Note: the PDK is modified. The flow below ran on IHP SG13G2 with a modified .lib file, in which the cells' delays, pin capacitances and power were randomly rescaled. The results are therefore not those of the original IHP SG13G2. The other PDK files (.lef, .gds, wire RC) are unchanged.

$ cat config.mk
export PLATFORM = ihp-sg13g2
export DESIGN_NAME = ring_seek_controller
export DESIGN_NICKNAME = d
export VERILOG_FILES = /design/src/rtl/ring_seek_controller.sv
export SDC_FILE = /design/constraint.sdc
export NUM_CORES = 1
export LEC_CHECK = 0
export ABC_AREA = 0
export BUFFER_PORTS_ARGS = -buffer_cell sg13g2_buf_2
export CAP_MARGIN = 0
export CORE_MARGIN = 20
export CORE_UTILIZATION = 50
export CTS_CLUSTER_SIZE = 7
export DETAILED_ROUTE_END_ITERATION = 8
export GPL_ROUTABILITY_DRIVEN = 1
export LIB_FILES = /design/modified/sg13g2_stdcell_typ_1p20V_25C.lib
export MAX_ROUTING_LAYER = Metal4
export PLACE_DENSITY_LB_ADDON = 0.3
export SYNTH_ARGS = -nofsm -noshare
export SYNTH_HDL_FRONTEND = slang
export SYNTH_SLANG_ARGS = --single-unit
$ cat constraint.sdc
create_clock -name clk -period 1.65 [get_ports clk]
set_clock_uncertainty 0.1 [all_clocks]
set_input_delay 0.33 -clock clk [delete_from_list [all_inputs] [get_ports clk]]
set_output_delay 0.33 -clock clk [all_outputs]
set_load 0.01 [all_outputs]
$ cat src/rtl/ring_seek_controller.sv
// Ring position seek controller: two-requester round-robin front end driving a
// single-step ring mover with shortest-direction selection and post-step settling.
module ring_seek_controller #(
  parameter int NPOS   = 10,
  parameter int SETTLE = 1
) (
  input  logic            clk,
  input  logic            reset,
  input  logic            req0_valid,
  input  logic            req1_valid,
  input  logic [3:0]      req0_target,
  input  logic [3:0]      req1_target,
  output logic            req0_ready,
  output logic            req1_ready,
  output logic [NPOS-1:0] pos_onehot,
  output logic [3:0]      pos,
  output logic            step,
  output logic            dir,
  output logic            busy,
  output logic            done,
  output logic            done_id,
  output logic            done_err
);

  typedef enum logic [1:0] {S_IDLE, S_MOVE, S_WAIT, S_DONE} state_t;

  localparam logic [3:0] LAST      = 4'(NPOS - 1);
  localparam logic [4:0] NPOS5     = 5'(NPOS);
  localparam logic [4:0] HALF5     = 5'(NPOS / 2);
  localparam logic [3:0] SETTLE_M1 = 4'((SETTLE > 0) ? SETTLE - 1 : 0);

  state_t            state_q, state_d;
  logic [3:0]        pos_q, pos_d;
  logic [NPOS-1:0]   oh_q, oh_d;
  logic [3:0]        tgt_q, tgt_d;
  logic              id_q, id_d;
  logic              err_q, err_d;
  logic              ptr_q, ptr_d;
  logic [3:0]        wcnt_q, wcnt_d;

  logic              gnt0, gnt1, step_c, dir_c, done_c;
  logic [3:0]        sel_tgt;
  logic [4:0]        diff;
  logic              dir_up;

  // Forward distance around the ring; ties at exactly half favour the up direction.
  assign diff   = ({1'b0, tgt_q} >= {1'b0, pos_q}) ? ({1'b0, tgt_q} - {1'b0, pos_q})
                                                   : ({1'b0, tgt_q} + NPOS5 - {1'b0, pos_q});
  assign dir_up = (diff <= HALF5);

  always_comb begin
    state_d = state_q;
    pos_d   = pos_q;
    oh_d    = oh_q;
    tgt_d   = tgt_q;
    id_d    = id_q;
    err_d   = err_q;
    ptr_d   = ptr_q;
    wcnt_d  = wcnt_q;
    gnt0    = 1'b0;
    gnt1    = 1'b0;
    step_c  = 1'b0;
    dir_c   = 1'b0;
    done_c  = 1'b0;
    sel_tgt = req0_target;
    case (state_q)
      S_IDLE: begin
        if (req0_valid && (!req1_valid || !ptr_q)) gnt0 = 1'b1;
        else if (req1_valid)                        gnt1 = 1'b1;
        if (gnt0 || gnt1) begin
          sel_tgt = gnt1 ? req1_target : req0_target;
          tgt_d   = sel_tgt;
          id_d    = gnt1;
          err_d   = ({1'b0, sel_tgt} >= NPOS5);
          state_d = (err_d || (sel_tgt == pos_q)) ? S_DONE : S_MOVE;
        end
      end
      S_MOVE: begin
        step_c = 1'b1;
        dir_c  = dir_up;
        if (dir_up) begin
          pos_d = (pos_q == LAST) ? 4'd0 : pos_q + 4'd1;
          oh_d  = {oh_q[NPOS-2:0], oh_q[NPOS-1]};
        end else begin
          pos_d = (pos_q == 4'd0) ? LAST : pos_q - 4'd1;
          oh_d  = {oh_q[0], oh_q[NPOS-1:1]};
        end
        if (SETTLE > 0) begin
          state_d = S_WAIT;
          wcnt_d  = SETTLE_M1;
        end else begin
          state_d = (pos_d == tgt_q) ? S_DONE : S_MOVE;
        end
      end
      S_WAIT: begin
        if (wcnt_q == 4'd0) state_d = (pos_q == tgt_q) ? S_DONE : S_MOVE;
        else                wcnt_d  = wcnt_q - 4'd1;
      end
      S_DONE: begin
        done_c  = 1'b1;
        ptr_d   = ~id_q;
        state_d = S_IDLE;
      end
      default: state_d = S_IDLE;
    endcase
  end

  always_ff @(posedge clk) begin
    if (reset) begin
      state_q <= S_IDLE;
      pos_q   <= 4'd0;
      oh_q    <= {{(NPOS-1){1'b0}}, 1'b1};
      ptr_q   <= 1'b0;
      wcnt_q  <= 4'd0;
    end else begin
      state_q <= state_d;
      pos_q   <= pos_d;
      oh_q    <= oh_d;
      ptr_q   <= ptr_d;
      wcnt_q  <= wcnt_d;
    end
  end

  always_ff @(posedge clk) begin
    tgt_q <= tgt_d;
    id_q  <= id_d;
    err_q <= err_d;
  end

  // Outputs are forced quiet while reset is held so an aborted seek never pulses.
  assign req0_ready = gnt0 & ~reset;
  assign req1_ready = gnt1 & ~reset;
  assign step       = step_c & ~reset;
  assign dir        = dir_c & ~reset;
  assign busy       = (state_q != S_IDLE) & ~reset;
  assign done       = done_c & ~reset;
  assign done_id    = done_c & id_q & ~reset;
  assign done_err   = done_c & err_q & ~reset;
  assign pos        = pos_q;
  assign pos_onehot = oh_q;

endmodule
$ cat ihp-sg13g2_excerpts/config.mk
# Excerpt of ihp-sg13g2/config.mk
# The design's config.mk overrides what is set with ?=.
export DONT_USE_CELLS += \
sg13g2_lgcp_1 \
sg13g2_sighold \
sg13g2_slgcp_1 \
sg13g2_dfrbp_2
export CORE_MARGIN ?= 17.5
export PLACE_DENSITY ?= 0.65
export MIN_ROUTING_LAYER    ?= Metal2
export MAX_ROUTING_LAYER    ?= Metal5
$ cat ihp-sg13g2_excerpts/tech.lef
# Excerpt of ihp-sg13g2/lef/sg13g2_tech.lef
LAYER Metal2
  TYPE ROUTING ;
  DIRECTION VERTICAL ;
  PITCH 0.48 ;
  WIDTH 0.20 ;
END Metal2
LAYER Metal3
  TYPE ROUTING ;
  DIRECTION HORIZONTAL ;
  PITCH 0.42 ;
  WIDTH 0.20 ;
END Metal3
LAYER Metal4
  TYPE ROUTING ;
  DIRECTION VERTICAL ;
  PITCH 0.48 ;
  WIDTH 0.20 ;
END Metal4
LAYER Metal5
  TYPE ROUTING ;
  DIRECTION HORIZONTAL ;
  PITCH 0.42 ;
  WIDTH 0.20 ;
END Metal5
# Excerpt of ihp-sg13g2/lef/sg13g2_stdcell.lef
SITE CoreSite
  CLASS CORE ;
  SIZE 0.48 BY 3.78 ;
END CoreSite
$ cat ihp-sg13g2_excerpts/setRC.tcl
# Excerpt of ihp-sg13g2/setRC.tcl
# kohm/um and pF/um, for estimates until the routed wires are extracted.
set_layer_rc -layer Metal2 -resistance 2.53519E-03 -capacitance 1.69121E-04
set_layer_rc -layer Metal3 -resistance 1.54329E-03 -capacitance 1.82832E-04
set_layer_rc -layer Metal4 -resistance 6.31424E-04 -capacitance 1.66454E-04
set_layer_rc -layer Metal5 -resistance 6.84051E-04 -capacitance 8.57431E-05
set_wire_rc -signal -resistance 2.07259E-03 -capacitance 1.73072E-04
set_wire_rc -clock -resistance 2.48603E-03 -capacitance 1.44812E-04
$ cat ihp-sg13g2_excerpts/modified/cells.lib
/* Modified .lib (not the original IHP SG13G2 values) */
/* Excerpt of the modified library that the flow read. It holds, for a selection of cell families,
   the type with the most instances after synthesis of the first run. It also covers part of the
   worst setup path after layout of the first run. Delay tables are given for some arcs of that
   path, cut to the rows and columns near its slews and loads. Where several tables fit an arc's
   edges, the slowest sets its delay; tables that set no delay on this path are left out. Further
   tables are examples, with their first few index points only. Other cells, attributes and tables
   are omitted. */
/* /design/modified/sg13g2_stdcell_typ_1p20V_25C.lib (modified) */
library (sg13g2_stdcell_typ_1p20V_25C) {
  delay_model : table_lookup;
  capacitive_load_unit (1,pf);
  leakage_power_unit : "1pW";
  time_unit : "1ns";
  voltage_unit : "1V";
  input_threshold_pct_fall : 50;
  input_threshold_pct_rise : 50;
  nom_voltage : 1.2;
  output_threshold_pct_fall : 50;
  output_threshold_pct_rise : 50;
  slew_lower_threshold_pct_fall : 20;
  slew_lower_threshold_pct_rise : 20;
  slew_upper_threshold_pct_fall : 80;
  slew_upper_threshold_pct_rise : 80;
  power_lut_template (POWER_7x7ds1) {
    variable_1 : input_transition_time;
    variable_2 : total_output_net_capacitance;
  }
  lu_table_template (TIMING_DELAY_7x7ds1) {
    variable_1 : input_net_transition;
    variable_2 : total_output_net_capacitance;
  }
  power_lut_template (passive_POWER_7x1ds1) {
    variable_1 : input_transition_time;
  }
  cell (sg13g2_a21oi_1) {
    area : 9.072;
    cell_leakage_power : 70.9757;
    pin (Y) {
      direction : "output";
      function : "!((A1*A2)+B1)";
      max_capacitance : 0.3;
    }
    pin (A1) {
      direction : "input";
      capacitance : 0.00364684;
    }
    pin (A2) {
      direction : "input";
      capacitance : 0.00368988;
    }
    pin (B1) {
      direction : "input";
      capacitance : 0.00348273;
    }
  }
  cell (sg13g2_a221oi_1) {
    area : 14.5152;
    pin (Y) {
      direction : "output";
      function : "!((A1*A2)+(B1*B2)+C1)";
      max_capacitance : 0.3;
      timing () {
        related_pin : "B2";
        timing_sense : negative_unate;
        timing_type : combinational;
        when : "(A1 * !A2 * B1 * !C1)";
        cell_rise (TIMING_DELAY_7x7ds1) {
          index_1 ("0.0186, 0.0966");
          index_2 ("0.001, 0.0234");
          values ( \
            "0.104116, 0.297693", \
            "0.132179, 0.327462" \
          );
        }
      }
    }
    pin (A1) {
      direction : "input";
      capacitance : 0.00358953;
    }
    pin (A2) {
      direction : "input";
      capacitance : 0.00363299;
    }
    pin (B1) {
      direction : "input";
      capacitance : 0.00353868;
    }
    pin (B2) {
      direction : "input";
      capacitance : 0.00365491;
    }
    pin (C1) {
      direction : "input";
      capacitance : 0.00345564;
    }
  }
  cell (sg13g2_and2_1) {
    area : 9.072;
    cell_leakage_power : 74.3094;
    pin (X) {
      direction : "output";
      function : "(A*B)";
      max_capacitance : 0.3;
      timing () {
        related_pin : "B";
        timing_sense : positive_unate;
        timing_type : combinational;
        cell_fall (TIMING_DELAY_7x7ds1) {
          index_1 ("0.0186, 0.0966, 0.174");
          index_2 ("0.001, 0.0234");
          values ( \
            "0.0682037, 0.130941", \
            "0.108076, 0.172069", \
            "0.134157, 0.199646" \
          );
        }
      }
    }
    pin (A) {
      direction : "input";
      capacitance : 0.00221203;
    }
    pin (B) {
      direction : "input";
      capacitance : 0.00220642;
    }
  }
  cell (sg13g2_buf_1) {
    area : 7.2576;
    cell_leakage_power : 116.936;
    pin (X) {
      direction : "output";
      function : "A";
      max_capacitance : 0.3;
    }
    pin (A) {
      direction : "input";
      capacitance : 0.00228602;
    }
  }
  cell (sg13g2_buf_2) {
    area : 9.072;
    pin (X) {
      direction : "output";
      function : "A";
      max_capacitance : 0.6;
      timing () {
        related_pin : "A";
        timing_sense : positive_unate;
        timing_type : combinational;
        cell_rise (TIMING_DELAY_7x7ds1) {
          index_1 ("0.0966, 0.174");
          index_2 ("0.001, 0.0468");
          values ( \
            "0.0832225, 0.146603", \
            "0.104782, 0.169482" \
          );
        }
      }
    }
    pin (A) {
      direction : "input";
      capacitance : 0.00264545;
    }
  }
  cell (sg13g2_dfrbpq_1) {
    area : 48.9888;
    cell_leakage_power : 316.52;
    pin (Q) {
      direction : "output";
      function : "IQ";
      max_capacitance : 0.3;
    }
    pin (CLK) {
      direction : "input";
      capacitance : 0.00310204;
      internal_power () {
        rise_power (passive_POWER_7x1ds1) {
          index_1 ("0.0186, 0.0966, 0.174");
          values ( \
            "0.00784323, 0.00756895, 0.0075877" \
          );
        }
      }
    }
    pin (D) {
      direction : "input";
      capacitance : 0.00158997;
    }
    pin (RESET_B) {
      direction : "input";
      capacitance : 0.00569706;
    }
    ff (IQ,IQN) {
      clear : "RESET_B'";
      clocked_on : "CLK";
      next_state : "D";
    }
  }
  cell (sg13g2_dfrbpq_2) {
    area : 50.8032;
    pin (Q) {
      direction : "output";
      function : "IQ";
      max_capacitance : 0.6;
      timing () {
        related_pin : "CLK";
        timing_sense : non_unate;
        timing_type : rising_edge;
        cell_rise (TIMING_DELAY_7x7ds1) {
          index_1 ("0.0186, 0.0966, 0.174");
          index_2 ("0.001, 0.0468, 0.078");
          values ( \
            "0.216048, 0.308626, 0.364817", \
            "0.264486, 0.357053, 0.413201", \
            "0.297622, 0.390168, 0.446264" \
          );
        }
      }
    }
    pin (CLK) {
      direction : "input";
      capacitance : 0.00311255;
    }
    pin (D) {
      direction : "input";
      capacitance : 0.00159407;
    }
    pin (RESET_B) {
      direction : "input";
      capacitance : 0.00574641;
    }
    ff (IQ,IQN) {
      clear : "RESET_B'";
      clocked_on : "CLK";
      next_state : "D";
    }
  }
  cell (sg13g2_inv_1) {
    area : 5.4432;
    cell_leakage_power : 45.3623;
    pin (Y) {
      direction : "output";
      function : "!(A)";
      max_capacitance : 0.3;
      timing () {
        related_pin : "A";
        timing_sense : negative_unate;
        timing_type : combinational;
        cell_rise (TIMING_DELAY_7x7ds1) {
          index_1 ("0.0186, 0.0966, 0.174");
          index_2 ("0.001, 0.0234");
          values ( \
            "0.024472, 0.101027", \
            "0.0474017, 0.151581", \
            "0.0588566, 0.191626" \
          );
        }
      }
    }
    pin (A) {
      direction : "input";
      capacitance : 0.00246601;
    }
  }
  cell (sg13g2_mux2_1) {
    area : 18.144;
    cell_leakage_power : 147.803;
    pin (X) {
      direction : "output";
      function : "(!S*A0)+(S*A1)";
      max_capacitance : 0.3;
      timing () {
        related_pin : "S";
        timing_sense : negative_unate;
        timing_type : combinational;
        when : "(A0 * !A1)";
        cell_fall (TIMING_DELAY_7x7ds1) {
          index_1 ("0.0186, 0.0966");
          index_2 ("0.001, 0.0234, 0.039");
          values ( \
            "0.187119, 0.276323, 0.325095", \
            "0.232189, 0.321296, 0.370232" \
          );
        }
      }
      internal_power () {
        related_pin : "S";
        rise_power (POWER_7x7ds1) {
          index_1 ("0.0186, 0.0966");
          index_2 ("0.001, 0.0234");
          values ( \
            "0.00671681, 0.00699845", \
            "0.00664922, 0.00691658" \
          );
        }
      }
    }
    pin (A0) {
      direction : "input";
      capacitance : 0.00333666;
    }
    pin (A1) {
      direction : "input";
      capacitance : 0.00346153;
    }
    pin (S) {
      direction : "input";
      capacitance : 0.00606037;
    }
  }
  cell (sg13g2_nand3_1) {
    area : 9.072;
    cell_leakage_power : 60.1575;
    pin (Y) {
      direction : "output";
      function : "!(A*B*C)";
      max_capacitance : 0.3;
      timing () {
        related_pin : "A";
        timing_sense : negative_unate;
        timing_type : combinational;
        cell_rise (TIMING_DELAY_7x7ds1) {
          index_1 ("0.0186, 0.0966");
          index_2 ("0.001, 0.0234, 0.039");
          values ( \
            "0.0320232, 0.111734, 0.165782", \
            "0.0616178, 0.16546, 0.221246" \
          );
        }
      }
    }
    pin (A) {
      direction : "input";
      capacitance : 0.00285097;
    }
    pin (B) {
      direction : "input";
      capacitance : 0.0029794;
    }
    pin (C) {
      direction : "input";
      capacitance : 0.00294938;
    }
  }
  cell (sg13g2_nor2_1) {
    area : 7.2576;
    cell_leakage_power : 74.6312;
    pin (Y) {
      direction : "output";
      function : "!(A+B)";
      max_capacitance : 0.3;
      internal_power () {
        related_pin : "B";
        rise_power (POWER_7x7ds1) {
          index_1 ("0.0186, 0.0966, 0.174");
          index_2 ("0.001, 0.0234");
          values ( \
            "0.00199674, 0.00237021", \
            "0.00192217, 0.00214379", \
            "0.00205991, 0.00212402" \
          );
        }
      }
    }
    pin (A) {
      direction : "input";
      capacitance : 0.00270621;
    }
    pin (B) {
      direction : "input";
      capacitance : 0.00259796;
    }
  }
  cell (sg13g2_nor2b_2) {
    area : 12.7008;
    pin (Y) {
      direction : "output";
      function : "!(A+!B_N)";
      max_capacitance : 0.6;
      timing () {
        related_pin : "B_N";
        timing_sense : positive_unate;
        timing_type : combinational;
        cell_rise (TIMING_DELAY_7x7ds1) {
          index_1 ("0.0186, 0.0966");
          index_2 ("0.001, 0.0468, 0.078");
          values ( \
            "0.0911265, 0.248219, 0.352385", \
            "0.135237, 0.292467, 0.396964" \
          );
        }
      }
    }
    pin (A) {
      direction : "input";
      capacitance : 0.00504777;
    }
    pin (B_N) {
      direction : "input";
      capacitance : 0.00238562;
    }
  }
  cell (sg13g2_o21ai_1) {
    area : 9.072;
    cell_leakage_power : 98.7792;
    pin (Y) {
      direction : "output";
      function : "!((A1+A2)*B1)";
      max_capacitance : 0.3;
      timing () {
        related_pin : "B1";
        timing_sense : negative_unate;
        timing_type : combinational;
        when : "(!A1 * A2)";
        cell_fall (TIMING_DELAY_7x7ds1) {
          index_1 ("0.0186, 0.0966");
          index_2 ("0.001, 0.0234");
          values ( \
            "0.0283952, 0.116642", \
            "0.0477264, 0.153362" \
          );
        }
      }
    }
    pin (A1) {
      direction : "input";
      capacitance : 0.00323669;
    }
    pin (A2) {
      direction : "input";
      capacitance : 0.00320698;
    }
    pin (B1) {
      direction : "input";
      capacitance : 0.00308124;
    }
  }
  cell (sg13g2_or2_1) {
    area : 9.072;
    cell_leakage_power : 82.7244;
    pin (X) {
      direction : "output";
      function : "(A+B)";
      max_capacitance : 0.3;
      timing () {
        related_pin : "A";
        timing_sense : positive_unate;
        timing_type : combinational;
        cell_rise (TIMING_DELAY_7x7ds1) {
          index_1 ("0.0186, 0.0966");
          index_2 ("0.001, 0.0234, 0.039");
          values ( \
            "0.0563667, 0.122341, 0.165774", \
            "0.0935304, 0.160028, 0.203514" \
          );
        }
      }
    }
    pin (A) {
      direction : "input";
      capacitance : 0.0025675;
    }
    pin (B) {
      direction : "input";
      capacitance : 0.002389;
    }
  }
  cell (sg13g2_tiehi) {
    area : 7.2576;
    cell_leakage_power : 51.0982;
    pin (L_HI) {
      direction : "output";
      function : "1";
    }
  }
  cell (sg13g2_xnor2_1) {
    area : 14.5152;
    cell_leakage_power : 144.128;
    pin (Y) {
      direction : "output";
      function : "!(A^B)";
      max_capacitance : 0.3;
      timing () {
        related_pin : "A";
        timing_sense : non_unate;
        timing_type : combinational;
        cell_rise (TIMING_DELAY_7x7ds1) {
          index_1 ("0.0186, 0.0966, 0.174");
          index_2 ("0.001, 0.0234, 0.039");
          values ( \
            "0.055484, 0.190143, 0.281874", \
            "0.0835766, 0.222955, 0.315057", \
            "0.101028, 0.251294, 0.344192" \
          );
        }
      }
    }
    pin (A) {
      direction : "input";
      capacitance : 0.00618397;
    }
    pin (B) {
      direction : "input";
      capacitance : 0.00559714;
    }
  }
}
Results with the modified .lib:
======== Word-level counts from Yosys, hierarchy flattened ========
Cells that the tools add are included.
operators by class
  $add $sub $neg .......................... 6
  reduce and logical (&&, ||, !) cells .... 14
  muxes and demuxes ....................... 23
  bitwise operators ....................... 12
  order comparisons ....................... 3
  eq/ne operators ......................... 9
operators by type and width
  cell                                                            number
  2-to-1 mux 4 bit                                                5
  bitwise AND 1 bit                                               10
  2-to-1 mux 1 bit                                                10
  2-to-1 mux 10 bit                                               1
  == test 4 bit                                                   2
  logical NOT 4 bit                                               2
  2-to-1 mux 2 bit                                                4
  one-hot mux 2 bit (4 select lines)                              1
  one-hot mux 4 bit (2 select lines)                              1
  subtractor 4 x 1 -> 4 bit, second input constant                2
  != test 2 bit, second input constant                            3
  AND reduction 2 bit                                             3
  adder 4 x 4 -> 5 bit, second input constant                     1
  less-or-equal comparator 5 x 3 -> 1 bit, second input constant  1
  2-to-1 mux 5 bit                                                1
  subtractor 4 x 4 -> 5 bit                                       1
  subtractor 5 x 4 -> 5 bit                                       1
  adder 4 x 1 -> 4 bit, second input constant                     1
  == test 2 bit, second input constant                            2
  == test 4 bit, second input constant                            1
  >= comparator 4 bit                                             1
  >= comparator 4 bit, second input constant                      1
  nonzero test 2 bit                                              2
  logical OR 1 bit                                                3
  other kinds (5)                                                 7
storage, ports and cells
  register bits ........................... 27
  input bits .............................. 12
  output and inout port bits .............. 22

======== Logic depth before layout (Yosys ltp) ========
Gate-level depths: netlist of the first run.
  depth after elaboration ................. 11
  mapped depth ............................ 9
  gate-level depth less buffers ........... 6

======== Worst setup path after synthesis of the first run ========
OpenSTA, ideal clock, no wires.
  path kind ............................... reg-to-reg
  from .................................... register pos_q[1] (netlist: pos[1])
  to ...................................... register oh_q[1] (netlist: pos_onehot[1])
  data arrival time ....................... 1362 ps
  required time ........................... 1382 ps
  cell stages (with the launch flop) ...... 9
  path buffers ............................ 2
  slack ................................... 20 ps
  period minus slack after synthesis ...... 1630 ps
  cells stage by stage .................... dfrbpq_1 -> buf_16 -> nor2b_2 -> nand3_1 -> and2_1 -> a221oi_1 -> buf_4 -> mux2_1 -> nor3_2
on the way
  longest elaborated chain between the ends .. 4
  elaborated cells between the ends (all ways) .. 6
  classes of those cells .................. add/sub (2); order compare (2); mux (2)
RTL lines
  what                                                     line  source
  start, declared                                          33    logic [3:0] pos_q, pos_d;
  start signal, assigned                                   117   pos_q <= pos_d;
  subtractor 5 x 4 -> 5 bit, or another cell as far along  48    : ({1'b0, tgt_q} + NPOS5 - {1'b0, pos_q});
  2-to-1 mux 5 bit (*)                                     47    assign diff = ({1'b0, tgt_q} >= {1'b0, pos_q}) ? ({1'b0, tgt_q} - {1'b0, pos_q})
  less-or-equal comparator 5 x 3 -> 1 bit (*)              49    assign dir_up = (diff <= HALF5);
  2-to-1 mux 10 bit (*)                                    81    if (dir_up) begin
  end signal, assigned                                     112   oh_q <= {{(NPOS-1){1'b0}}, 1'b1};
  end signal, assigned                                     118   oh_q <= oh_d;
  end, declared                                            34    logic [NPOS-1:0] oh_q, oh_d;
Every way passes the cells marked *; elsewhere a longest branch is shown, timed or not.
A chain may end at the register's enable or synchronous reset.

======== Worst setup path in the final report of the first run ========
  from .................................... register pos_q[2] (netlist: pos[2])
  to ...................................... register oh_q[5] (netlist: pos_onehot[5])
Same word-level chain as after synthesis.

======== Use of the excerpt's cells after synthesis of the first run ========
instances and area
  library cell                   number  area (µm²)
  nor2_1                         30      217.7
  dfrbpq_1                       27      1322.7
  mux2_1                         17      308.4
  o21ai_1                        14      127.0
  a21oi_1                        12      108.9
  nand3_1                        10      90.7
  buf_1                          10      72.6
  and2_1                         6       54.4
  a221oi_1                       5       72.6
  xnor2_1                        5       72.6
  inv_1                          5       27.2
  nor2b_2                        4       50.8
  or2_1                          3       27.2
  tiehi                          1       7.3
  types not in the excerpt (19)  65      783.8
  all cells                      214     3343.9

======== Worst setup path after layout of the first run, arc by arc ========
Loads are pin plus wire capacitance. Wire resistance can move a delay away from a plain table lookup.
launch
  path kind ............................... reg-to-reg
  launch clock arrival .................... 0.1716 ns
arcs
  library cell  arc       edge in and out  wire delay to the input (ns)  slew at the input (ns)  load capacitance (pF)  arc delay (ns)
  dfrbpq_2      CLK -> Q  rise -> rise     0.0000                        0.0447                  0.0141                 0.2587
  nor2b_2       B_N -> Y  rise -> rise     0.0001                        0.0541                  0.0180                 0.1695
  buf_1         A -> X    rise -> rise     0.0003                        0.1038                  0.0029                 0.0806
  buf_1         A -> X    rise -> rise     0.0000                        0.0226                  0.0066                 0.0602
  o21ai_1       B1 -> Y   rise -> fall     0.0001                        0.0318                  0.0069                 0.0556
  and2_1        B -> X    fall -> fall     0.0000                        0.0640                  0.0110                 0.1198
  a221oi_1      B2 -> Y   fall -> rise     0.0001                        0.0502                  0.0038                 0.1398
  buf_2         A -> X    rise -> rise     0.0000                        0.1133                  0.0233                 0.1187
  buf_8         A -> X    rise -> rise     0.0003                        0.0529                  0.0307                 0.0748
  buf_16        A -> X    rise -> rise     0.0005                        0.0261                  0.0617                 0.0634
  mux2_1        S -> X    rise -> fall     0.0012                        0.0255                  0.0060                 0.2112
  nor3_2        C -> Y    fall -> rise     0.0000                        0.0584                  0.0056                 0.0918
end of the path
  data arrival time ....................... 1.6185 ns
  required time ........................... 1.5502 ns
  slack ................................... -0.0682 ns

Results with the modified .lib:
==> impl_metrics.json, run 1 <==
{
  "cts_max_path_buffers": 2,
  "hold_buffers": 0,
  "min_path_type": "flip-flop to flip-flop",
  "synthCells": 214,
  "endpoint_kind": "flip-flop",
  "cts_tree": "done",
  "dp_worst_setup_slack_ns": -0.0301,
  "slew_headroom_pct": 88.7,
  "worst_slack_ns": -0.0682,
  "drive_gt1_share_pct": 23.9,
  "core_area_sq_um": 6170,
  "synth.avg_cell_area_sq_um": 15.6,
  "power_w": 0.00202,
  "port-buffer-count": 33,
  "powerDensity_nw_per_um2": 462,
  "path_delay_family": "buffers and inverters",
  "outcome": "finished with violations",
  "cts_buffers": 5,
  "synth.distinct_cells": 33,
  "ys_warn_count": 1,
  "drt_iter0_markers": 85,
  "clkTransAtPathRegs_ns": 0.04,
  "violations": "negative setup slack",
  "vias_per_cell": 5.61,
  "post_drt_wl_per_cell_um": 21.1,
  "fin_crit_sh_pct": 104,
  "synth-main-ff-cell": "dfrbpq_1",
  "htree_levels": 2,
  "clock_latency_ns": 0.17,
  "rsz0062_at_grt": "yes",
  "n_fill_cell": 297,
  "antenna_cells": 0,
  "synth_seq_cells": 27,
  "numClockSinks": 27,
  "place.gp.congestion": 0.566,
  "r2r_setup_slack_ns": -0.07,
  "route.detailed.drc": 0,
  "die_h_um": 122,
  "io_pins": 34,
  "rows": 20,
  "maxCapViolCount": 0,
  "track_usage_pct": 9.20,
  "utilization_pct": 70.7,
  "area_growth_pct": 30.5,
  "start_util_pct": 54.2,
  "crit_buf_inv": 5,
  "cp_max_fo": 8,
  "dieArea_sq_um": 14800,
  "clockRootBuffer": "buf_4",
  "grt_max_degree": 9,
  "cp.arrival_ns": 1.62,
  "total_leakage_power_nw": 119,
  "cp.required_ns": 1.55,
  "vias": 1836,
  "setup_viol": 9,
  "fmax_mhz": 582,
  "grt_pass1_vias": 1818,
  "crit_type": "flip-flop to flip-flop",
  "routed_wl_mm": 6.92,
  "place_hpwl_mm": 5.01,
  "first_pass_iters": 6,
  "cp-start-kind": "flip-flop",
  "tap-cell-count": 0,
  "layout.nets": 340,
  "ir_drop_mv": 2.21,
  "fp.dieW_um": 122,
  "cp_common_cell": "buf_1",
  "critPathSlowestCell": "dfrbpq_2",
  "antenna_found_initial": 0,
  "worstPathCellList": "nor2b_2 > buf_1 > buf_1 > o21ai_1 > and2_1 > a221oi_1 > buf_2 > buf_8 > buf_16 > mux2_1 > nor3_2",
  "grt_first_pass_wirelength_mm": 10.9,
  "cpPeakStageDelay_ns": 0.26,
  "slew_violations": 0,
  "drv_fanout": 0,
  "yosysSeqAreaShare_pct": 39.6,
  "period_minus_slack_ns": 1.72,
  "tightest_slew_ns": 0.283,
  "antenna_left": 0,
  "gr-total-overflow": 0,
  "hold_viol": 0,
  "syn_area_sq_um": 3340
}
[cell usage in the layout, fill, tap and decap left out, types with 5 or more instances in the layout]
master and count:
nor3_2 8, xnor2_1 5, nor3_1 9, buf_1 50
o21ai_1 14, a21oi_1 12, nor2b_2 5, nand2_1 7
buf_2 38, inv_1 5, buf_4 7, nand3_1 10
nand3b_1 5, tiehi 27, dfrbpq_1 19, and2_1 6
mux2_1 17, nand2b_1 7, a221oi_1 5, nor2_1 30
dfrbpq_2 8
[worst register-to-register path, delay by kind of cell, from the launching register on]
kind / cells / stage delay [ns]
buffers and inverters: 5 / 0.40
AO/OA/AOI/OAI: 2 / 0.20
AND/OR/NAND/NOR: 3 / 0.38
multiplexers: 1 / 0.21
flip-flops: 1 / 0.26
[worst paths after layout]
check	start	end	cells after the start
min	id_q$_DFFE_PP_	id_q$_DFFE_PP_	2
min reg2reg	id_q$_DFFE_PP_	id_q$_DFFE_PP_	2
max	pos[2]$_SDFFE_PP0P_	pos_onehot[5]$_SDFFE_PP0P_	11
max reg2reg	pos[2]$_SDFFE_PP0P_	pos_onehot[5]$_SDFFE_PP0P_	11
[Yosys cell counts (2+ instances only)]
cell | number | share of area (%)
nor2_1 | 30 | 6.5
dfrbpq_1 | 27 | 40
mux2_1 | 17 | 9.2
o21ai_1 | 14 | 3.8
a21oi_1 | 12 | 3.3
buf_1 | 10 | 2.2
nand3_1 | 10 | 2.7
nor3_1 | 9 | 2.4
nand2_1 | 8 | 1.7
nand2b_1 | 8 | 2.2
nor3_2 | 8 | 3.9
and2_1 | 6 | 1.6
a221oi_1 | 5 | 2.2
inv_1 | 5 | 0.81
nand3b_1 | 5 | 1.9
nor2b_1 | 5 | 1.4
nor4_1 | 5 | 1.6
xnor2_1 | 5 | 2.2
nor2b_2 | 4 | 1.5
nand4_1 | 3 | 0.98
or2_1 | 3 | 0.81
and3_1 | 2 | 0.76
nor4_2 | 2 | 1.3
or3_1 | 2 | 0.76
[registers in the layout, summed over array words and instances (netlist names)]
signal / cells
wcnt_q: 4
pos: 4
tgt_q: 4
err_q: 1
id_q: 1
state_q: 2
pos_onehot: 10
ptr_q: 1
[per-layer routing]
layer | vias to the layer above | routed length, um | GRT usage (%)
Metal5 | - | 0 | -
Metal4 | 0 | 270 | 0
Metal3 | 42 | 2650 | 9.59
Metal2 | 816 | 3990 | 17.9
Metal1 | 978 | - | -
[power by group]
| group | internal (W) | total [W] | switching (W) |
|---|---|---|---|
| clock | 0.000127 | 0.000272 | 0.000144 |
| sequential | 0.000732 | 0.000790 | 0.0000583 |
| combinational | 0.000528 | 0.000956 | 0.000428 |
| total | 0.00139 | 0.00202 | 0.000630 |
[metrics by stage]
stage / area [sq um] / std cells / hold slack (ns) / setup TNS, ns
5_1_grt: 4360 / 327 / 0.322 / -1.58
3_3_place_gp: 3960 / 294 / 0.272 / 0
4_1_cts: 4260 / 320 / 0.284 / -0.0516
2_1_floorplan: 3530 / 240 / 0.233 / 0
6_report: 4360 / 327 / 0.279 / -0.441
3_5_place_dp: 3960 / 294 / 0.268 / -0.0704
[kinds of logic (layout without fill, tap and decap cells)]
group / after synthesis / count (layout) / share of synthesized area (%)
AO/OA/AOI/OAI: 32 / 32 / 9.60
flip-flops: 27 / 27 / 39.6
buffers and inverters: 18 / 105 / 5.48
AND/OR/NAND/NOR: 113 / 113 / 33.3
multiplexers: 17 / 17 / 9.22
XOR/XNOR: 6 / 6 / 2.60
other: 1 / 27 / 0.217
[what timing repair did]
item / CTS / global route
pin swaps: 15 / 11
setup endpoints to repair: 9 / 15
setup buffers: 20 / 7
gates resized for setup: 11 / 8
[area by class of cell]
cell class	count	area [sq um]	area share [%]
multi-input cells	168	1850	42.5
tie cells	27	196	4.49
inverters	5	27.2	0.624
clock buffers	6	87.1	2.00
flip-flops and latches	27	1340	30.6
repair buffers	94	862	19.8
No activity file was read; power rests on OpenSTA's default activity.
==> run 2: changes to the inputs <==
- CORE_UTILIZATION: 50 -> 49
- clock period: 1.65 -> 1.86 ns (I/O delays scaled with it)
Results with the modified .lib:
==> impl_metrics.json, run 2 (synthesis gave the netlist of run 1 again) <==
{
  "outcome": "complete, no violations",
  "largest_reg_flops": 10,
  "fin_crit_sh_pct": 95.7,
  "vias": 1636,
  "wl_metal3_mm": 2.27,
  "grt_pass1_vias": 1647,
  "clock_latency_ns": 0.18,
  "setup_viol": 0,
  "place_area_sq_um": 3830,
  "area_growth_pct": 20.3,
  "r2r_cells": 9,
  "port-buffer-count": 33,
  "drv_fanout": 0,
  "cp.arrival_ns": 1.31,
  "tap-cell-count": 0,
  "crit_type": "flip-flop to primary output",
  "antenna_left": 0,
  "start_util_pct": 51.3,
  "cts_max_path_buffers": 2,
  "dp_worst_setup_slack_ns": 0.0885,
  "htree_levels": 2,
  "grt_first_pass_wirelength_mm": 10.2,
  "place_hpwl_mm": 4.87,
  "endpoint_kind": "primary output",
  "powerDensity_nw_per_um2": 386,
  "utilization_pct": 61.8,
  "post_drt_wl_per_cell_um": 20.9,
  "hold_slack_ns": 0.275,
  "cp_max_fo": 7,
  "metal4_usage_pct": 0,
  "crit_buf_inv": 3,
  "place.gp.congestion": 0.593,
  "fmax_mhz": 562,
  "hold_depth": 2,
  "ir_drop_mv": 5.08,
  "hold_viol": 0,
  "clockRootBuffer": "buf_4",
  "gr-total-overflow": 0,
  "dieArea_sq_um": 15000,
  "rows": 21,
  "final.setup.tns_ns": 0,
  "core_area_sq_um": 6520,
  "rsz0062_at_grt": "yes",
  "cp.depth": 8,
  "hold_buffers": 0,
  "total_leakage_power_nw": 146,
  "grt_max_degree": 9,
  "die_h_um": 123,
  "final_cell_mix": "37 x buf_2, 30 x nor2_1, 27 x tiehi, 27 x buf_1, 21 x dfrbpq_1",
  "tightest_slew_ns": 0.381,
  "worst_slack_ns": 0.0800,
  "cp.required_ns": 1.39,
  "track_usage_pct": 8.11,
  "slew_violations": 0,
  "fp.dieW_um": 123,
  "path_delay_family": "simple AND/OR/NAND/NOR gates",
  "metal4WireLength_um": 88,
  "layout.nets": 311,
  "use_metal2_pct": 16.7,
  "maxCapViolCount": 0,
  "global_route.usage.metal3_pct": 7.71,
  "min_path_type": "flip-flop to flip-flop",
  "slew_headroom_pct": 84.8,
  "drive_gt1_share_pct": 22.5,
  "antenna_cells": 0,
  "period_minus_slack_ns": 1.78,
  "io_pins": 34,
  "cts_tree": "done",
  "cp-start-kind": "flip-flop",
  "antenna_found_initial": 0,
  "drt_iter0_markers": 53,
  "worstPathCellList": "nor2b_2 > buf_1 > and3_1 > a221oi_1 > a221oi_1 > buf_2 > nor2b_2 > buf_2",
  "route.detailed.drc": 0,
  "cts_buffers": 5,
  "wl_metal2_mm": 3.88,
  "numClockSinks": 27,
  "clkTransAtPathRegs_ns": 0.05,
  "critPathSlowestCell": "dfrbpq_2",
  "cpPeakStageDelay_ns": 0.26,
  "routed_wl_mm": 6.23,
  "vias_per_cell": 5.49,
  "first_pass_iters": 4,
  "final_common_cell": "buf_2",
  "grt_busiest_layer": "Metal2",
  "post-route-cell-area_sq_um": 4020
}
run 2: per-layer routing:
layer	up-vias	share of wire [%]
Metal5	-	0
Metal4	0	1.4
Metal3	23	36
Metal2	699	62
Metal1	914	-
run 2: tightest hold or removal path: stages, from the launching register on:
cell and delay, ns:
dfrbpq_1 0.24, o21ai_1 0.05, o21ai_1 0.04
run 2: path summary, 6_finish.rpt:
check | end | slack [ns] | startpoint
min reg2reg | id_q$_DFFE_PP_ | 0.28 | id_q$_DFFE_PP_
min | id_q$_DFFE_PP_ | 0.28 | id_q$_DFFE_PP_
max | dir | 0.08 | pos[2]$_SDFFE_PP0P_
max reg2reg | pos_onehot[4]$_SDFFE_PP0P_ | 0.08 | pos[2]$_SDFFE_PP0P_
run 2: per-stage QoR:
step	instances	total power [W]
floorplan	240	0.00115
global placement	280	0.00126
detailed placement	280	0.00127
CTS	289	0.00153
global route	298	0.00165
finish	298	0.00155
run 2: area by class of cell:
class / instances / area, sq um
Fill cell: 373 / 2490
Tie cell: 27 / 196
Timing Repair Buffer: 65 / 546
Clock buffer: 6 / 87.1
Multi-Input combinational cell: 168 / 1830
Sequential cell: 27 / 1330
Inverter: 5 / 27.2
run 2: timing repair:
item	4_1_cts	5_1_grt
pin swaps	1	4
resized for setup	3	5
endpoints found under the setup margin	1	8
setup buffers	3	9
run 2: power breakdown:
group	internal, W	switching [W]	total [W]
clock network	0.000113	0.000138	0.000251
registers	0.000648	0.0000561	0.000704
logic	0.000290	0.000309	0.000599
